===== config.mk =====
export PLATFORM = ihp-sg13g2
export DESIGN_NAME = iobus_uart_tx
export DESIGN_NICKNAME = d
export VERILOG_FILES = /design/src/rtl/iobus_uart_tx.sv
export SDC_FILE = /design/constraint.sdc
export NUM_CORES = 1
export LEC_CHECK = 0
export ABC_AREA = 1
export BUFFER_PORTS_ARGS = -buffer_cell sg13g2_buf_2
export CAP_MARGIN = 20
export CORE_AREA = 20 20 150 217
export DETAILED_ROUTE_END_ITERATION = 7
export DIE_AREA = 0 0 170 237
export PLACE_DENSITY_LB_ADDON = 0.08
export SLEW_MARGIN = 20
export SYNTH_ARGS = -nofsm -noshare
export SYNTH_HDL_FRONTEND = slang
export SYNTH_SLANG_ARGS = --single-unit
export TNS_END_PERCENT = 5

===== constraint.sdc =====
create_clock -name CLK -period 3 [get_ports CLK]
set_clock_uncertainty 0.15 [all_clocks]
set_input_delay 0.6 -clock CLK [delete_from_list [all_inputs] [get_ports CLK]]
set_output_delay 0.6 -clock CLK [all_outputs]
set_load 0.01 [all_outputs]

===== src/rtl/iobus_uart_tx.sv =====
// Memory-mapped 8N1 UART transmitter on the MCU IOBUS: byte FIFO, status/divisor readback.
// Optional completion interrupt is built in when UART_TX_IRQ_EN is defined.
module iobus_uart_tx #(
    parameter logic [31:0] BASE_ADDR    = 32'h1100_0100,
    parameter int          CLKS_PER_BIT = 868,
    parameter int          FIFO_DEPTH   = 8
) (
    input  logic        CLK,
    input  logic        RST,
    input  logic [31:0] IOBUS_ADDR,
    input  logic [31:0] IOBUS_OUT,
    input  logic        IOBUS_WR,
    output logic [31:0] IOBUS_IN,
    output logic        TX,
    output logic        INTR
);

    localparam int PW = $clog2(FIFO_DEPTH);
    localparam int CW = PW + 1;

    typedef enum logic [1:0] {
        S_IDLE  = 2'd0,
        S_START = 2'd1,
        S_DATA  = 2'd2,
        S_STOP  = 2'd3
    } state_t;

    state_t         state_q, state_d;
    logic [7:0]     mem_q [FIFO_DEPTH];
    logic [PW-1:0]  wr_ptr_q, wr_ptr_d, rd_ptr_q, rd_ptr_d;
    logic [CW-1:0]  count_q, count_d;
    logic           overrun_q, overrun_d;
    logic           irq_en_q, irq_en_d;
    logic           intr_q, intr_d;
    logic [15:0]    div_q, div_d;
    logic [15:0]    bit_len_q, bit_len_d;
    logic [15:0]    div_cnt_q, div_cnt_d;
    logic [2:0]     bit_cnt_q, bit_cnt_d;
    logic [7:0]     shift_q, shift_d;
    logic           tx_q, tx_d;

    logic [29:0]    word_addr, base_word;
    logic           sel_data, sel_stat, sel_div;
    logic           wr_data, wr_stat, wr_div;
    logic           empty, full, push, pop, tc;
    logic [15:0]    div_eff;
    logic [31:0]    count_ext;
    logic           unused_ok;

    assign word_addr = IOBUS_ADDR[31:2];
    assign base_word = BASE_ADDR[31:2];
    assign sel_data  = (word_addr == base_word);
    assign sel_stat  = (word_addr == base_word + 30'd1);
    assign sel_div   = (word_addr == base_word + 30'd2);
    assign wr_data   = IOBUS_WR && sel_data;
    assign wr_stat   = IOBUS_WR && sel_stat;
    assign wr_div    = IOBUS_WR && sel_div;
    assign unused_ok = ^{IOBUS_ADDR[1:0], IOBUS_OUT[31:16]};

    assign empty     = (count_q == '0);
    assign full      = (count_q == CW'(FIFO_DEPTH));
    assign tc        = (div_cnt_q == 16'd0);
    // bit_len holds D-1 so the down-counter terminates on zero; DIV=0 acts as 1
    assign div_eff   = (div_q == 16'd0) ? 16'd0 : div_q - 16'd1;
    assign count_ext = 32'(count_q);

    // A push into a full FIFO is still accepted when the FSM pops on the same edge
    assign push      = wr_data && (!full || pop);

    always_comb begin
        wr_ptr_d  = push ? wr_ptr_q + PW'(1) : wr_ptr_q;
        rd_ptr_d  = pop  ? rd_ptr_q + PW'(1) : rd_ptr_q;
        count_d   = count_q;
        case ({push, pop})
            2'b10:   count_d = count_q + CW'(1);
            2'b01:   count_d = count_q - CW'(1);
            default: count_d = count_q;
        endcase
        overrun_d = overrun_q;
        if (wr_stat)
            overrun_d = 1'b0;
        else if (wr_data && !push)
            overrun_d = 1'b1;
        div_d     = wr_div ? IOBUS_OUT[15:0] : div_q;
    end

`ifdef UART_TX_IRQ_EN
    always_comb begin
        irq_en_d = wr_stat ? IOBUS_OUT[8] : irq_en_q;
        intr_d   = irq_en_q && !(wr_stat && !IOBUS_OUT[8]) && empty
                   && (state_q == S_IDLE) && !wr_data;
    end
`else
    always_comb begin
        irq_en_d = 1'b0;
        intr_d   = 1'b0;
    end
`endif

    // State register
    always_ff @(posedge CLK) begin
        if (RST) state_q <= S_IDLE;
        else     state_q <= state_d;
    end

    // Next-state logic
    always_comb begin
        state_d = state_q;
        case (state_q)
            S_IDLE:  if (!empty) state_d = S_START;
            S_START: if (tc) state_d = S_DATA;
            S_DATA:  if (tc && bit_cnt_q == 3'd7) state_d = S_STOP;
            S_STOP:  if (tc) state_d = empty ? S_IDLE : S_START;
            default: state_d = S_IDLE;
        endcase
    end

    // Output / datapath logic
    always_comb begin
        pop       = 1'b0;
        tx_d      = tx_q;
        shift_d   = shift_q;
        div_cnt_d = div_cnt_q;
        bit_cnt_d = bit_cnt_q;
        bit_len_d = bit_len_q;
        case (state_q)
            S_IDLE: begin
                if (!empty) begin
                    pop       = 1'b1;
                    tx_d      = 1'b0;
                    shift_d   = mem_q[rd_ptr_q];
                    bit_len_d = div_eff;
                    div_cnt_d = div_eff;
                    bit_cnt_d = 3'd0;
                end
            end
            S_START: begin
                if (tc) begin
                    tx_d      = shift_q[0];
                    shift_d   = {1'b0, shift_q[7:1]};
                    div_cnt_d = bit_len_q;
                    bit_cnt_d = 3'd0;
                end else begin
                    div_cnt_d = div_cnt_q - 16'd1;
                end
            end
            S_DATA: begin
                if (tc) begin
                    div_cnt_d = bit_len_q;
                    if (bit_cnt_q == 3'd7) begin
                        tx_d = 1'b1;
                    end else begin
                        tx_d      = shift_q[0];
                        shift_d   = {1'b0, shift_q[7:1]};
                        bit_cnt_d = bit_cnt_q + 3'd1;
                    end
                end else begin
                    div_cnt_d = div_cnt_q - 16'd1;
                end
            end
            S_STOP: begin
                if (tc) begin
                    if (!empty) begin
                        pop       = 1'b1;
                        tx_d      = 1'b0;
                        shift_d   = mem_q[rd_ptr_q];
                        bit_len_d = div_eff;
                        div_cnt_d = div_eff;
                        bit_cnt_d = 3'd0;
                    end else begin
                        tx_d      = 1'b1;
                        div_cnt_d = 16'd0;
                    end
                end else begin
                    div_cnt_d = div_cnt_q - 16'd1;
                end
            end
            default: tx_d = 1'b1;
        endcase
    end

    always_ff @(posedge CLK) begin
        if (push) mem_q[wr_ptr_q] <= IOBUS_OUT[7:0];
    end

    always_ff @(posedge CLK) begin
        if (RST) begin
            wr_ptr_q  <= '0;
            rd_ptr_q  <= '0;
            count_q   <= '0;
            overrun_q <= 1'b0;
            irq_en_q  <= 1'b0;
            intr_q    <= 1'b0;
            div_q     <= 16'(CLKS_PER_BIT);
            bit_len_q <= 16'd0;
            div_cnt_q <= 16'd0;
            bit_cnt_q <= 3'd0;
            shift_q   <= 8'd0;
            tx_q      <= 1'b1;
        end else begin
            wr_ptr_q  <= wr_ptr_d;
            rd_ptr_q  <= rd_ptr_d;
            count_q   <= count_d;
            overrun_q <= overrun_d;
            irq_en_q  <= irq_en_d;
            intr_q    <= intr_d;
            div_q     <= div_d;
            bit_len_q <= bit_len_d;
            div_cnt_q <= div_cnt_d;
            bit_cnt_q <= bit_cnt_d;
            shift_q   <= shift_d;
            tx_q      <= tx_d;
        end
    end

    always_comb begin
        IOBUS_IN = 32'd0;
        if (sel_stat)
            IOBUS_IN = {23'd0, irq_en_q, count_ext[3:0], overrun_q,
                        (state_q != S_IDLE), full, empty};
        else if (sel_div)
            IOBUS_IN = {16'd0, div_q};
    end

    assign TX   = tx_q;
    assign INTR = intr_q;

endmodule


==> impl_metrics.env, run 1 <==
export IMPL_status="finished, violations left"
export IMPL_failed_checks="fanout limit"
export IMPL_synth_xor_area_share=0.00856
export IMPL_dr_wl_metal4_um=952
export IMPL_syn_to_final_growth_pct=24.4
export IMPL_cp_arrival_ns=2.03
export IMPL_synth_comb_area_leader="compound AO/OA/AOI/OAI gates"
export IMPL_port_buffers=65
export IMPL_grt_pass1_vias=6463
export IMPL_synthDominantCellAreaShare=0.505
export IMPL_hold_violations=0
export IMPL_postSynthCellCount=922
export IMPL_wl_per_cell_um=21.7
export IMPL_fmax_mhz=360
export IMPL_routed_wl_metal3_mm=9.61
export IMPL_p_switching_mw=1.62
export IMPL_cts_hold_buf=0
export IMPL_grt_util_metal2=0.255
export IMPL_r2r_slack_ns=0.38
export IMPL_cts_made_buffers=49
export IMPL_clock_latency_ns=0.37
export IMPL_clock_sinks=140
export IMPL_vdd_drop_max_mv=7.57
export IMPL_worst_setup_path_start_kind="input pin"
export IMPL_slew_violations=0
export IMPL_ant_nets=0
export IMPL_die_y_um=237
export IMPL_path_cells="buf_2 > nor4_1 > nand4_1 > nor4_1 > and2_1 > nand2_1 > buf_1 > nor2_1 > buf_2"
export IMPL_crit_type="input pin to primary output"
export IMPL_yosysTopAreaCell="dfrbpq_1"
export IMPL_swShare=0.246
export IMPL_pin_count=101
export IMPL_cts_resized=0
export IMPL_fin_crit_ns=2.78
export IMPL_start_util=0.543
export IMPL_synth_area_leaders="dfrbpq_1 51%, o21ai_1 11%, a21oi_1 6.7%"
export IMPL_ys_seq_area_frac=0.505
export IMPL_clk_pin_slew_worst_paths_ns=0.02
export IMPL_relSlewSlack=0.888
export IMPL_finalSetupViolCount=0
export IMPL_cts_tree="done"
export IMPL_leakage_nw=587
export IMPL_antenna_found_initial=0
export IMPL_rows=51
export IMPL_die_w_um=170
export IMPL_drive_gt1_frac=0.123
export IMPL_muxShareOfSynthArea=0.00936
export IMPL_die_area_sq_um=40300
export IMPL_dr_pass1_iters=5
export IMPL_grt_use_metal3=0.117
export IMPL_hp_class="flop to flop"
export IMPL_grt_use_total=0.0889
export IMPL_critPathTopFamily="simple AND/OR/NAND/NOR gates"
export IMPL_place_hpwl_mm=20.5
export IMPL_period_share=0.926
export IMPL_first_iter_violations=346
export IMPL_netlist_area_sq_um=13600
export IMPL_wirelength_mm=26.4
export IMPL_combinationalPowerShare=0.197
export IMPL_maxCapViolations=0
export IMPL_p_clk_frac=0.343
export IMPL_diodes=0
export IMPL_cp_max_fo=8
export IMPL_grt_metal4_usage=0.00138
export IMPL_synth_ff_latch_count=140
export IMPL_drv_fanout=1
export IMPL_num_tap_cells=0
export IMPL_grt_most_used_layer="Metal2"
export IMPL_setup_tns_ns=0
export IMPL_synth_compound_area_frac=0.216
export IMPL_crit_slowest_cell="nor4_1"
export IMPL_gr_total_overflow=0
export IMPL_final_area_sq_um=16900
export IMPL_grt_pass1_wl_mm=40.9
export IMPL_cts_buffer_depth=3
export IMPL_wl_metal2_mm=15.8
export IMPL_grt_max_degree=17
export IMPL_viasPerCell=5.58
export IMPL_ys_types=35
export IMPL_gp_congestion=0.486
export IMPL_critPathCaptureType="primary output"
export IMPL_critPathBufInv=3
export IMPL_num_vias=6795
export IMPL_p_int_mw=4.98
export IMPL_critical_path_required_ns=2.25
export IMPL_yosys_warnings=1
export IMPL_p_per_area_nw_per_um2=391
export IMPL_placed_cell_area_sq_um=15300
export IMPL_avgSynthCellArea_sq_um=14.7
export IMPL_critPathMaxStageDelay_ns=0.22
export IMPL_p_seq_frac=0.461
export IMPL_synthSimpleGateAreaFrac=0.162
export IMPL_cts_root_buf="buf_8"
export IMPL_final_nets=1274
export IMPL_route_detailed_drc=0
export IMPL_worstMarginPinSlew_ns=0.280
export IMPL_rsz0062_at_grt="no"
export IMPL_cts_max_level=5
export IMPL_p_total_mw=6.61
export IMPL_core_area_sq_um=25000
-- routing by layer --
layer   vias to the layer above  share of wire
Metal1                     3600              -
Metal2                     3055           0.60
Metal3                      140           0.36
Metal4                        0          0.036
Metal5                        -              0
-- placed cells by master (no fill, tap or decap), types with 5 or more instances in the layout --
master / count
o21ai_1: 164
dfrbpq_1: 140
tiehi: 140
inv_1: 129
nand2_1: 114
a21oi_1: 100
buf_1: 76
buf_2: 68
nor2_1: 63
buf_8: 35
nand3_1: 22
a221oi_1: 18
tielo: 17
buf_16: 16
a22oi_1: 15
nand2b_1: 14
nor3_1: 8
nor2_2: 8
nand4_1: 7
mux2_1: 7
inv_2: 6
nand2_2: 6
xnor2_1: 6
a21o_1: 6
nor4_1: 5
-- through the flow --
| step | setup WS (ns) | util | hold WS, ns | std cells |
|---|---|---|---|---|
| final | 0.223 | 0.676 | 0.132 | 1217 |
| after floorplan | 0.558 | - | 0.107 | 1077 |
| after global placement | 0.279 | 0.612 | 0.122 | 1155 |
| after global routing | 0.0172 | 0.676 | 0.152 | 1217 |
| after detailed placement | 0.207 | 0.612 | 0.129 | 1155 |
| after CTS | 0.197 | 0.675 | 0.137 | 1216 |
-- cells by family after synthesis --
logic type | Yosys count
AOI/OAI and AO/OA | 305
and+or+nand+nor | 266
xor gates and xnor gates | 8
other | 2
buffers and inverters | 194
DFF | 140
muxes | 7
-- cell usage after synthesis --
cell type,n
nand4_1,7
nor2_1,63
buf_2,10
nor2b_2,2
nand3_1,22
o21ai_1,164
nand2_1,114
and2_1,4
dfrbpq_1,140
a21oi_1,100
nor3_1,8
nand3b_1,1
buf_1,49
a21o_1,6
inv_1,117
a22oi_1,15
buf_8,4
nor3_2,3
mux2_1,7
nor2b_1,4
nor4_1,5
a21oi_2,2
inv_2,6
inv_4,1
xnor2_1,6
buf_4,7
nor2_2,8
and3_1,2
nand2_2,6
tielo,1
nand2b_1,14
xor2_1,2
a221oi_1,18
tiehi,1
or4_1,3
-- power by group through the flow --
stage / logic, mW / registers [mW] / clock network (mW)
CTS: 1.30 / 3.04 / 2.29
global route: 1.46 / 3.06 / 2.38
finish: 1.30 / 3.04 / 2.26
global placement: 1.26 / 3.06 / 0
detailed placement: 1.28 / 3.06 / 0
floorplan: 0.979 / 3.02 / 0
-- area by class of cell --
| type | count | area (sq um) |
|---|---|---|
| Inverter | 124 | 691 |
| Clock inverter | 12 | 65.3 |
| Multi-Input combinational cell | 586 | 5360 |
| Sequential cell | 140 | 6860 |
| Clock buffer | 49 | 1500 |
| Tie cell | 157 | 1140 |
| Fill cell | 1323 | 8100 |
| Timing Repair Buffer | 149 | 1260 |
-- registers in the layout (all words and copies together) (netlist names), named ones only --
| signal | count |
|---|---|
| mem_q | 64 |
| bit_len_q | 16 |
| div_cnt_q | 16 |
| div_q | 16 |
| shift_q | 8 |
| count_q | 4 |
| bit_cnt_q | 3 |
| rd_ptr_q | 3 |
| wr_ptr_q | 3 |
| state_q | 2 |
| TX | 1 |
| overrun_q | 1 |
-- what timing repair did --
action,CTS,global route
hold endpoints to repair,0,0
endpoints found under the setup margin,0,8
setup buffers,0,1
-- worst paths after layout --
kind	startpoint	end	depth (start not counted)
worst max-delay path	IOBUS_ADDR[27]	IOBUS_IN[15]	9
worst min-delay path	rd_ptr_q[2]$_SDFFE_PP0P_	flop	1
worst max register to register	div_q[0]$_SDFFE_PP0P_	div_cnt_q[8]$_SDFFE_PP0P_	21
worst min register to register	rd_ptr_q[2]$_SDFFE_PP0P_	flop	1
(Power assumes the default switching activity.)
==> inputs of run 2 (changes only) <==
- CORE_AREA: 20 20 150 217 -> 18 18 148 215
- DIE_AREA: 0 0 170 237 -> 0 0 166 233
==> run 2 against run 1 <==
Against the previous run: the flow still finishes with violations (fanout limit); first-iteration DRC count increased by 12%; cell area is 0.47% lower; worst hold slack improved by 0.0052 ns; via count is 0.82% lower; final cell count is 0.66% lower; non-clock buffer count shrank 8; die area shrank 4.0%; register-to-register slack improved by 0.05 ns; count of clock-buffer cells in the layout unchanged; utilization down 0.32 points; setup slack better by 0.018 ns.
==> impl_metrics.env, run 2 (synthesized netlist as in run 1, its figures left out) <==
export IMPL_status="finished, violations left"
export IMPL_failed_checks="fanout limit"
export IMPL_hp_class="flop to flop"
export IMPL_relSlewSlack=0.908
export IMPL_clock_sinks=140
export IMPL_worst_setup_path_start_kind="input pin"
export IMPL_fill_cells=1303
export IMPL_cts_max_level=5
export IMPL_grt_metal4_usage=0.00588
export IMPL_grt_pass1_vias=6673
export IMPL_syn_to_final_growth_pct=23.8
export IMPL_postCtsSetupRepairBufs=0
export IMPL_p_per_area_nw_per_um2=394
export IMPL_num_vias=6739
export IMPL_final_nets=1266
export IMPL_preCtsSetupSlack_ns=0.243
export IMPL_viasPerCell=5.57
export IMPL_antenna_found_initial=0
export IMPL_grt_util_metal2=0.273
export IMPL_drv_fanout=1
export IMPL_finalSetupViolCount=0
export IMPL_regMostFlops="mem_q"
export IMPL_ant_nets=0
export IMPL_cts_resized=0
export IMPL_wirelength_mm=26.8
export IMPL_vdd_drop_max_mv=9.22
export IMPL_route_detailed_drc=0
export IMPL_cts_made_buffers=49
export IMPL_place_hpwl_mm=20.7
export IMPL_gr_total_overflow=0
export IMPL_cts_tree="done"
export IMPL_cts_root_buf="buf_8"
export IMPL_drive_gt1_frac=0.126
export IMPL_grt_most_used_layer="Metal2"
export IMPL_die_w_um=166
export IMPL_setup_tns_ns=0
export IMPL_fmax_mhz=362
export IMPL_gp_congestion=0.477
export IMPL_fin_hold_ws_ns=0.137
export IMPL_port_buffers=65
export IMPL_leakage_nw=596
export IMPL_path_cells="buf_2 > nor4_1 > nand4_1 > nor4_1 > and2_1 > nand2_1 > buf_1 > nor2_1 > buf_2"
export IMPL_dr_pass1_iters=4
export IMPL_fin_ws_ns=0.241
export IMPL_layout_commonest_cell="o21ai_1"
export IMPL_rsz0062_at_grt="no"
export IMPL_period_share=0.920
export IMPL_wl_per_cell_um=22.2
export IMPL_critical_path_required_ns=2.25
export IMPL_cp_arrival_ns=2.01
export IMPL_die_area_sq_um=38700
export IMPL_cp_max_fo=8
export IMPL_clock_latency_ns=0.37
export IMPL_cts_hold_buf=0
export IMPL_crit_slowest_cell="nand2_1"
export IMPL_grt_use_metal3=0.119
export IMPL_start_util=0.543
export IMPL_hold_violations=0
export IMPL_crit_type="input pin to primary output"
export IMPL_critPathMaxStageDelay_ns=0.22
export IMPL_pin_count=101
export IMPL_critPathCaptureType="primary output"
export IMPL_grt_use_total=0.0943
export IMPL_num_tap_cells=0
export IMPL_cts_buffer_depth=3
export IMPL_slew_violations=0
export IMPL_worstMarginPinSlew_ns=0.230
export IMPL_mostFrequentLayoutCells="164 x o21ai_1, 140 x dfrbpq_1, 140 x tiehi, 129 x inv_1, 114 x nand2_1"
export IMPL_grt_max_degree=17
export IMPL_grt_pass1_wl_mm=42.2
export IMPL_clk_pin_slew_worst_paths_ns=0.02
export IMPL_first_iter_violations=389
export IMPL_largest_reg_flops=64
export IMPL_diodes=0
export IMPL_rows=51
export IMPL_fin_crit_ns=2.76
export IMPL_core_area_sq_um=25000
export IMPL_die_y_um=233
export IMPL_maxCapViolations=0
[run 2: cell types whose count changed in the layout (fill, tap and decap cells not counted), sizes merged]
cell,before,now
buf,198,190
[run 2: critical path, delay by kind of cell]
| kind | cells | cell delay, ns |
|---|---|---|
| simple gates | 6 | 1.06 |
| buf+inv | 3 | 0.36 |
[run 2: path summary, 6_finish.rpt]
| check | from | to | slack [ns] | cells after the start |
|---|---|---|---|---|
| min reg2reg | bit_len_q[7]$_SDFFE_PP0P_ | bit_len_q[7]$_SDFFE_PP0P_ | 0.14 | 2 |
| min | bit_len_q[7]$_SDFFE_PP0P_ | bit_len_q[7]$_SDFFE_PP0P_ | 0.14 | 2 |
| max reg2reg | div_cnt_q[0]$_SDFFE_PP0P_ | mem_q[0][6]$_DFFE_PP_ | 0.43 | 14 |
| max | IOBUS_ADDR[12] | IOBUS_IN[14] | 0.24 | 9 |
[run 2: stage by stage]
stage / util / cell area [sq um] / total power [mW] / std cells
floorplan: - / 14700 / 4.00 / 1077
global route: 0.672 / 16800 / 6.91 / 1209
detailed placement: 0.609 / 15200 / 4.35 / 1147
CTS: 0.672 / 16800 / 6.63 / 1208
finish: 0.672 / 16800 / 6.62 / 1209
global placement: 0.609 / 15200 / 4.32 / 1147
[run 2: routing by layer]
layer   wire length, um  vias to the layer above
Metal5                0                        -
Metal4             1310                        0
Metal3             9400                      153
Metal2            16100                     3021
Metal1                -                     3565
[run 2: final cells by class]
cell class | instances | area (sq um) | area share
clock inverter | 12 | 65.3 | 0.00389
tie | 157 | 1140 | 0.0678
sequential | 140 | 6860 | 0.408
clock buffer | 49 | 1500 | 0.0895
timing repair buffer | 141 | 1180 | 0.0702
multi-input combinational | 586 | 5360 | 0.319
inverter | 124 | 691 | 0.0411
[run 2: report_power, final]
group          switching (mW)  internal [mW]
clock network           0.683           1.59
logic                   0.825          0.469
registers               0.135           2.92
total                    1.64           4.98
==> inputs of run 3 (changes only) <==
- PLACE_DENSITY: unset -> 0.89
- PLACE_DENSITY_LB_ADDON: 0.08 -> unset
==> run 3 against run 2 <==
Against the previous run: the run still ends with fanout limit unresolved; clock power about the same; cell area up 0.62%; sequential power barely moved.
==> impl_metrics.env, run 3 (synthesized netlist as in run 1, its figures left out) <==
export IMPL_status="finished, violations left"
export IMPL_failed_checks="fanout limit"
export IMPL_cts_made_buffers=49
export IMPL_cts_resized=0
export IMPL_cts_buffer_depth=3
export IMPL_drv_fanout=1
export IMPL_clock_latency_ns=0.36
export IMPL_cts_tree="done"
export IMPL_cp_arrival_ns=2.06
export IMPL_ant_nets=0
export IMPL_num_tap_cells=0
export IMPL_gr_total_overflow=0
export IMPL_clk_pin_slew_worst_paths_ns=0.02
export IMPL_grt_pass1_wl_mm=44.4
export IMPL_worst_setup_path_start_kind="input pin"
export IMPL_layout_commonest_cell="o21ai_1"
export IMPL_wirelength_mm=28.2
export IMPL_start_util=0.543
export IMPL_dr_wl_metal4_mm=2.32
export IMPL_maxCapViolations=0
export IMPL_fmax_mhz=356
export IMPL_p_per_area_nw_per_um2=392
export IMPL_leakage_nw=621
export IMPL_largest_reg_flops=64
export IMPL_gp_congestion=0.481
export IMPL_hp_class="flop to flop"
export IMPL_die_area_sq_um=38700
export IMPL_route_detailed_drc=0
export IMPL_die_y_um=233
export IMPL_grt_use_total=0.0987
export IMPL_diodes=0
export IMPL_period_share=0.935
export IMPL_setup_tns_ns=0
export IMPL_r2r_end="div_cnt_q[2]$_SDFFE_PP0P_"
export IMPL_pin_count=101
export IMPL_relSlewSlack=0.827
export IMPL_cts_max_level=5
export IMPL_cts_root_buf="buf_8"
export IMPL_wl_metal2_mm=16.4
export IMPL_min_to="mem_q[0][7]$_DFFE_PP_"
export IMPL_core_area_sq_um=25000
export IMPL_hold_violations=0
export IMPL_vdd_drop_max_mv=7.27
export IMPL_r2r_start="div_q[1]$_SDFFE_PP0P_"
export IMPL_finalSetupViolCount=0
export IMPL_fin_ws_ns=0.194
export IMPL_cp_max_fo=8
export IMPL_place_hpwl_mm=20.8
export IMPL_die_w_um=166
export IMPL_port_buffers=65
export IMPL_dr_pass1_iters=5
export IMPL_antenna_found_initial=0
export IMPL_fin_crit_ns=2.81
export IMPL_num_vias=7176
export IMPL_p_total_mw=6.63
export IMPL_critical_path_required_ns=2.25
export IMPL_hold_depth=2
export IMPL_worstMarginPinSlew_ns=0.435
export IMPL_fin_hold_ws_ns=0.133
export IMPL_viasPerCell=5.90
export IMPL_grt_pass1_vias=6670
export IMPL_crit_type="input pin to primary output"
export IMPL_final_nets=1273
export IMPL_routed_wl_metal3_mm=9.50
export IMPL_wl_per_cell_um=23.2
export IMPL_regMostFlops="mem_q"
export IMPL_r2r_cells=21
export IMPL_preCtsSetupSlack_ns=0.205
export IMPL_grt_max_degree=17
export IMPL_rsz0062_at_grt="no"
export IMPL_first_iter_violations=617
export IMPL_top_layer_used="Metal4"
export IMPL_clock_sinks=140
export IMPL_drive_gt1_frac=0.132
export IMPL_slew_violations=0
export IMPL_mostFrequentLayoutCells="164 x o21ai_1, 140 x dfrbpq_1, 140 x tiehi, 129 x inv_1, 114 x nand2_1"
export IMPL_critPathCaptureType="primary output"
export IMPL_r2r_slack_ns=0.25
export IMPL_rows=51
export IMPL_syn_to_final_growth_pct=24.6
export IMPL_fill_cells=1150
export IMPL_min_from="mem_q[0][7]$_DFFE_PP_"
-- run 3: area by class of cell --
type / instances / area (sq um) / share of cell area
repair buffers: 148 / 1280 / 0.0759
clock inverters: 12 / 65.3 / 0.00386
inverters: 124 / 691 / 0.0409
multi-input cells: 586 / 5360 / 0.317
clock buffers: 49 / 1500 / 0.0890
tie cells: 157 / 1140 / 0.0674
flip-flops and latches: 140 / 6860 / 0.406
-- run 3: routing by layer --
| metal | vias up | track usage |
|---|---|---|
| Metal1 | 3595 | - |
| Metal2 | 3275 | 0.294 |
| Metal3 | 306 | 0.117 |
| Metal4 | 0 | 0.00753 |
| Metal5 | - | 0 |
-- run 3: stage by stage --
| step | std cells | utilization | instance area [sq um] |
|---|---|---|---|
| floorplan | 1077 | - | 14700 |
| global placement | 1154 | 0.613 | 15300 |
| detailed placement | 1154 | 0.613 | 15300 |
| CTS | 1215 | 0.676 | 16900 |
| global route | 1216 | 0.677 | 16900 |
| finish | 1216 | 0.677 | 16900 |
-- run 3: worst max-delay path, stage by stage --
cell and delay [ns]:
buf_2 0.06, nor4_1 0.22, nand4_1 0.15, nor4_1 0.20
and2_1 0.17, nand2_1 0.23, buf_2 0.22, nor2_1 0.10
buf_2 0.11
-- run 3: repair_timing --
| action | 4_1_cts | 5_1_grt |
|---|---|---|
| setup buffers | 0 | 1 |
| endpoints found under the setup margin | 0 | 13 |
| hold buffers | 0 | 0 |
-- run 3: how the worst max path moves through the flow --
stage                                   start  slack (ns)                         to  cells past startpoint
global route        div_cnt_q[0]$_SDFFE_PP0P_        0.01      mem_q[4][4]$_DFFE_PP_                     14
detailed placement             IOBUS_ADDR[27]        0.21               IOBUS_IN[15]                      9
global placement               IOBUS_ADDR[27]        0.28               IOBUS_IN[13]                      9
CTS                     div_q[1]$_SDFFE_PP0P_        0.18  div_cnt_q[7]$_SDFFE_PP0P_                     22
finish                         IOBUS_ADDR[12]        0.19               IOBUS_IN[15]                      9
floorplan                      IOBUS_ADDR[12]        0.56                IOBUS_IN[5]                      8
-- run 3: report_power, final --
part | switching (mW) | internal, mW | total (mW)
Combinational | 0.839 | 0.460 | 1.30
Clock | 0.684 | 1.59 | 2.27
Sequential | 0.137 | 2.92 | 3.06
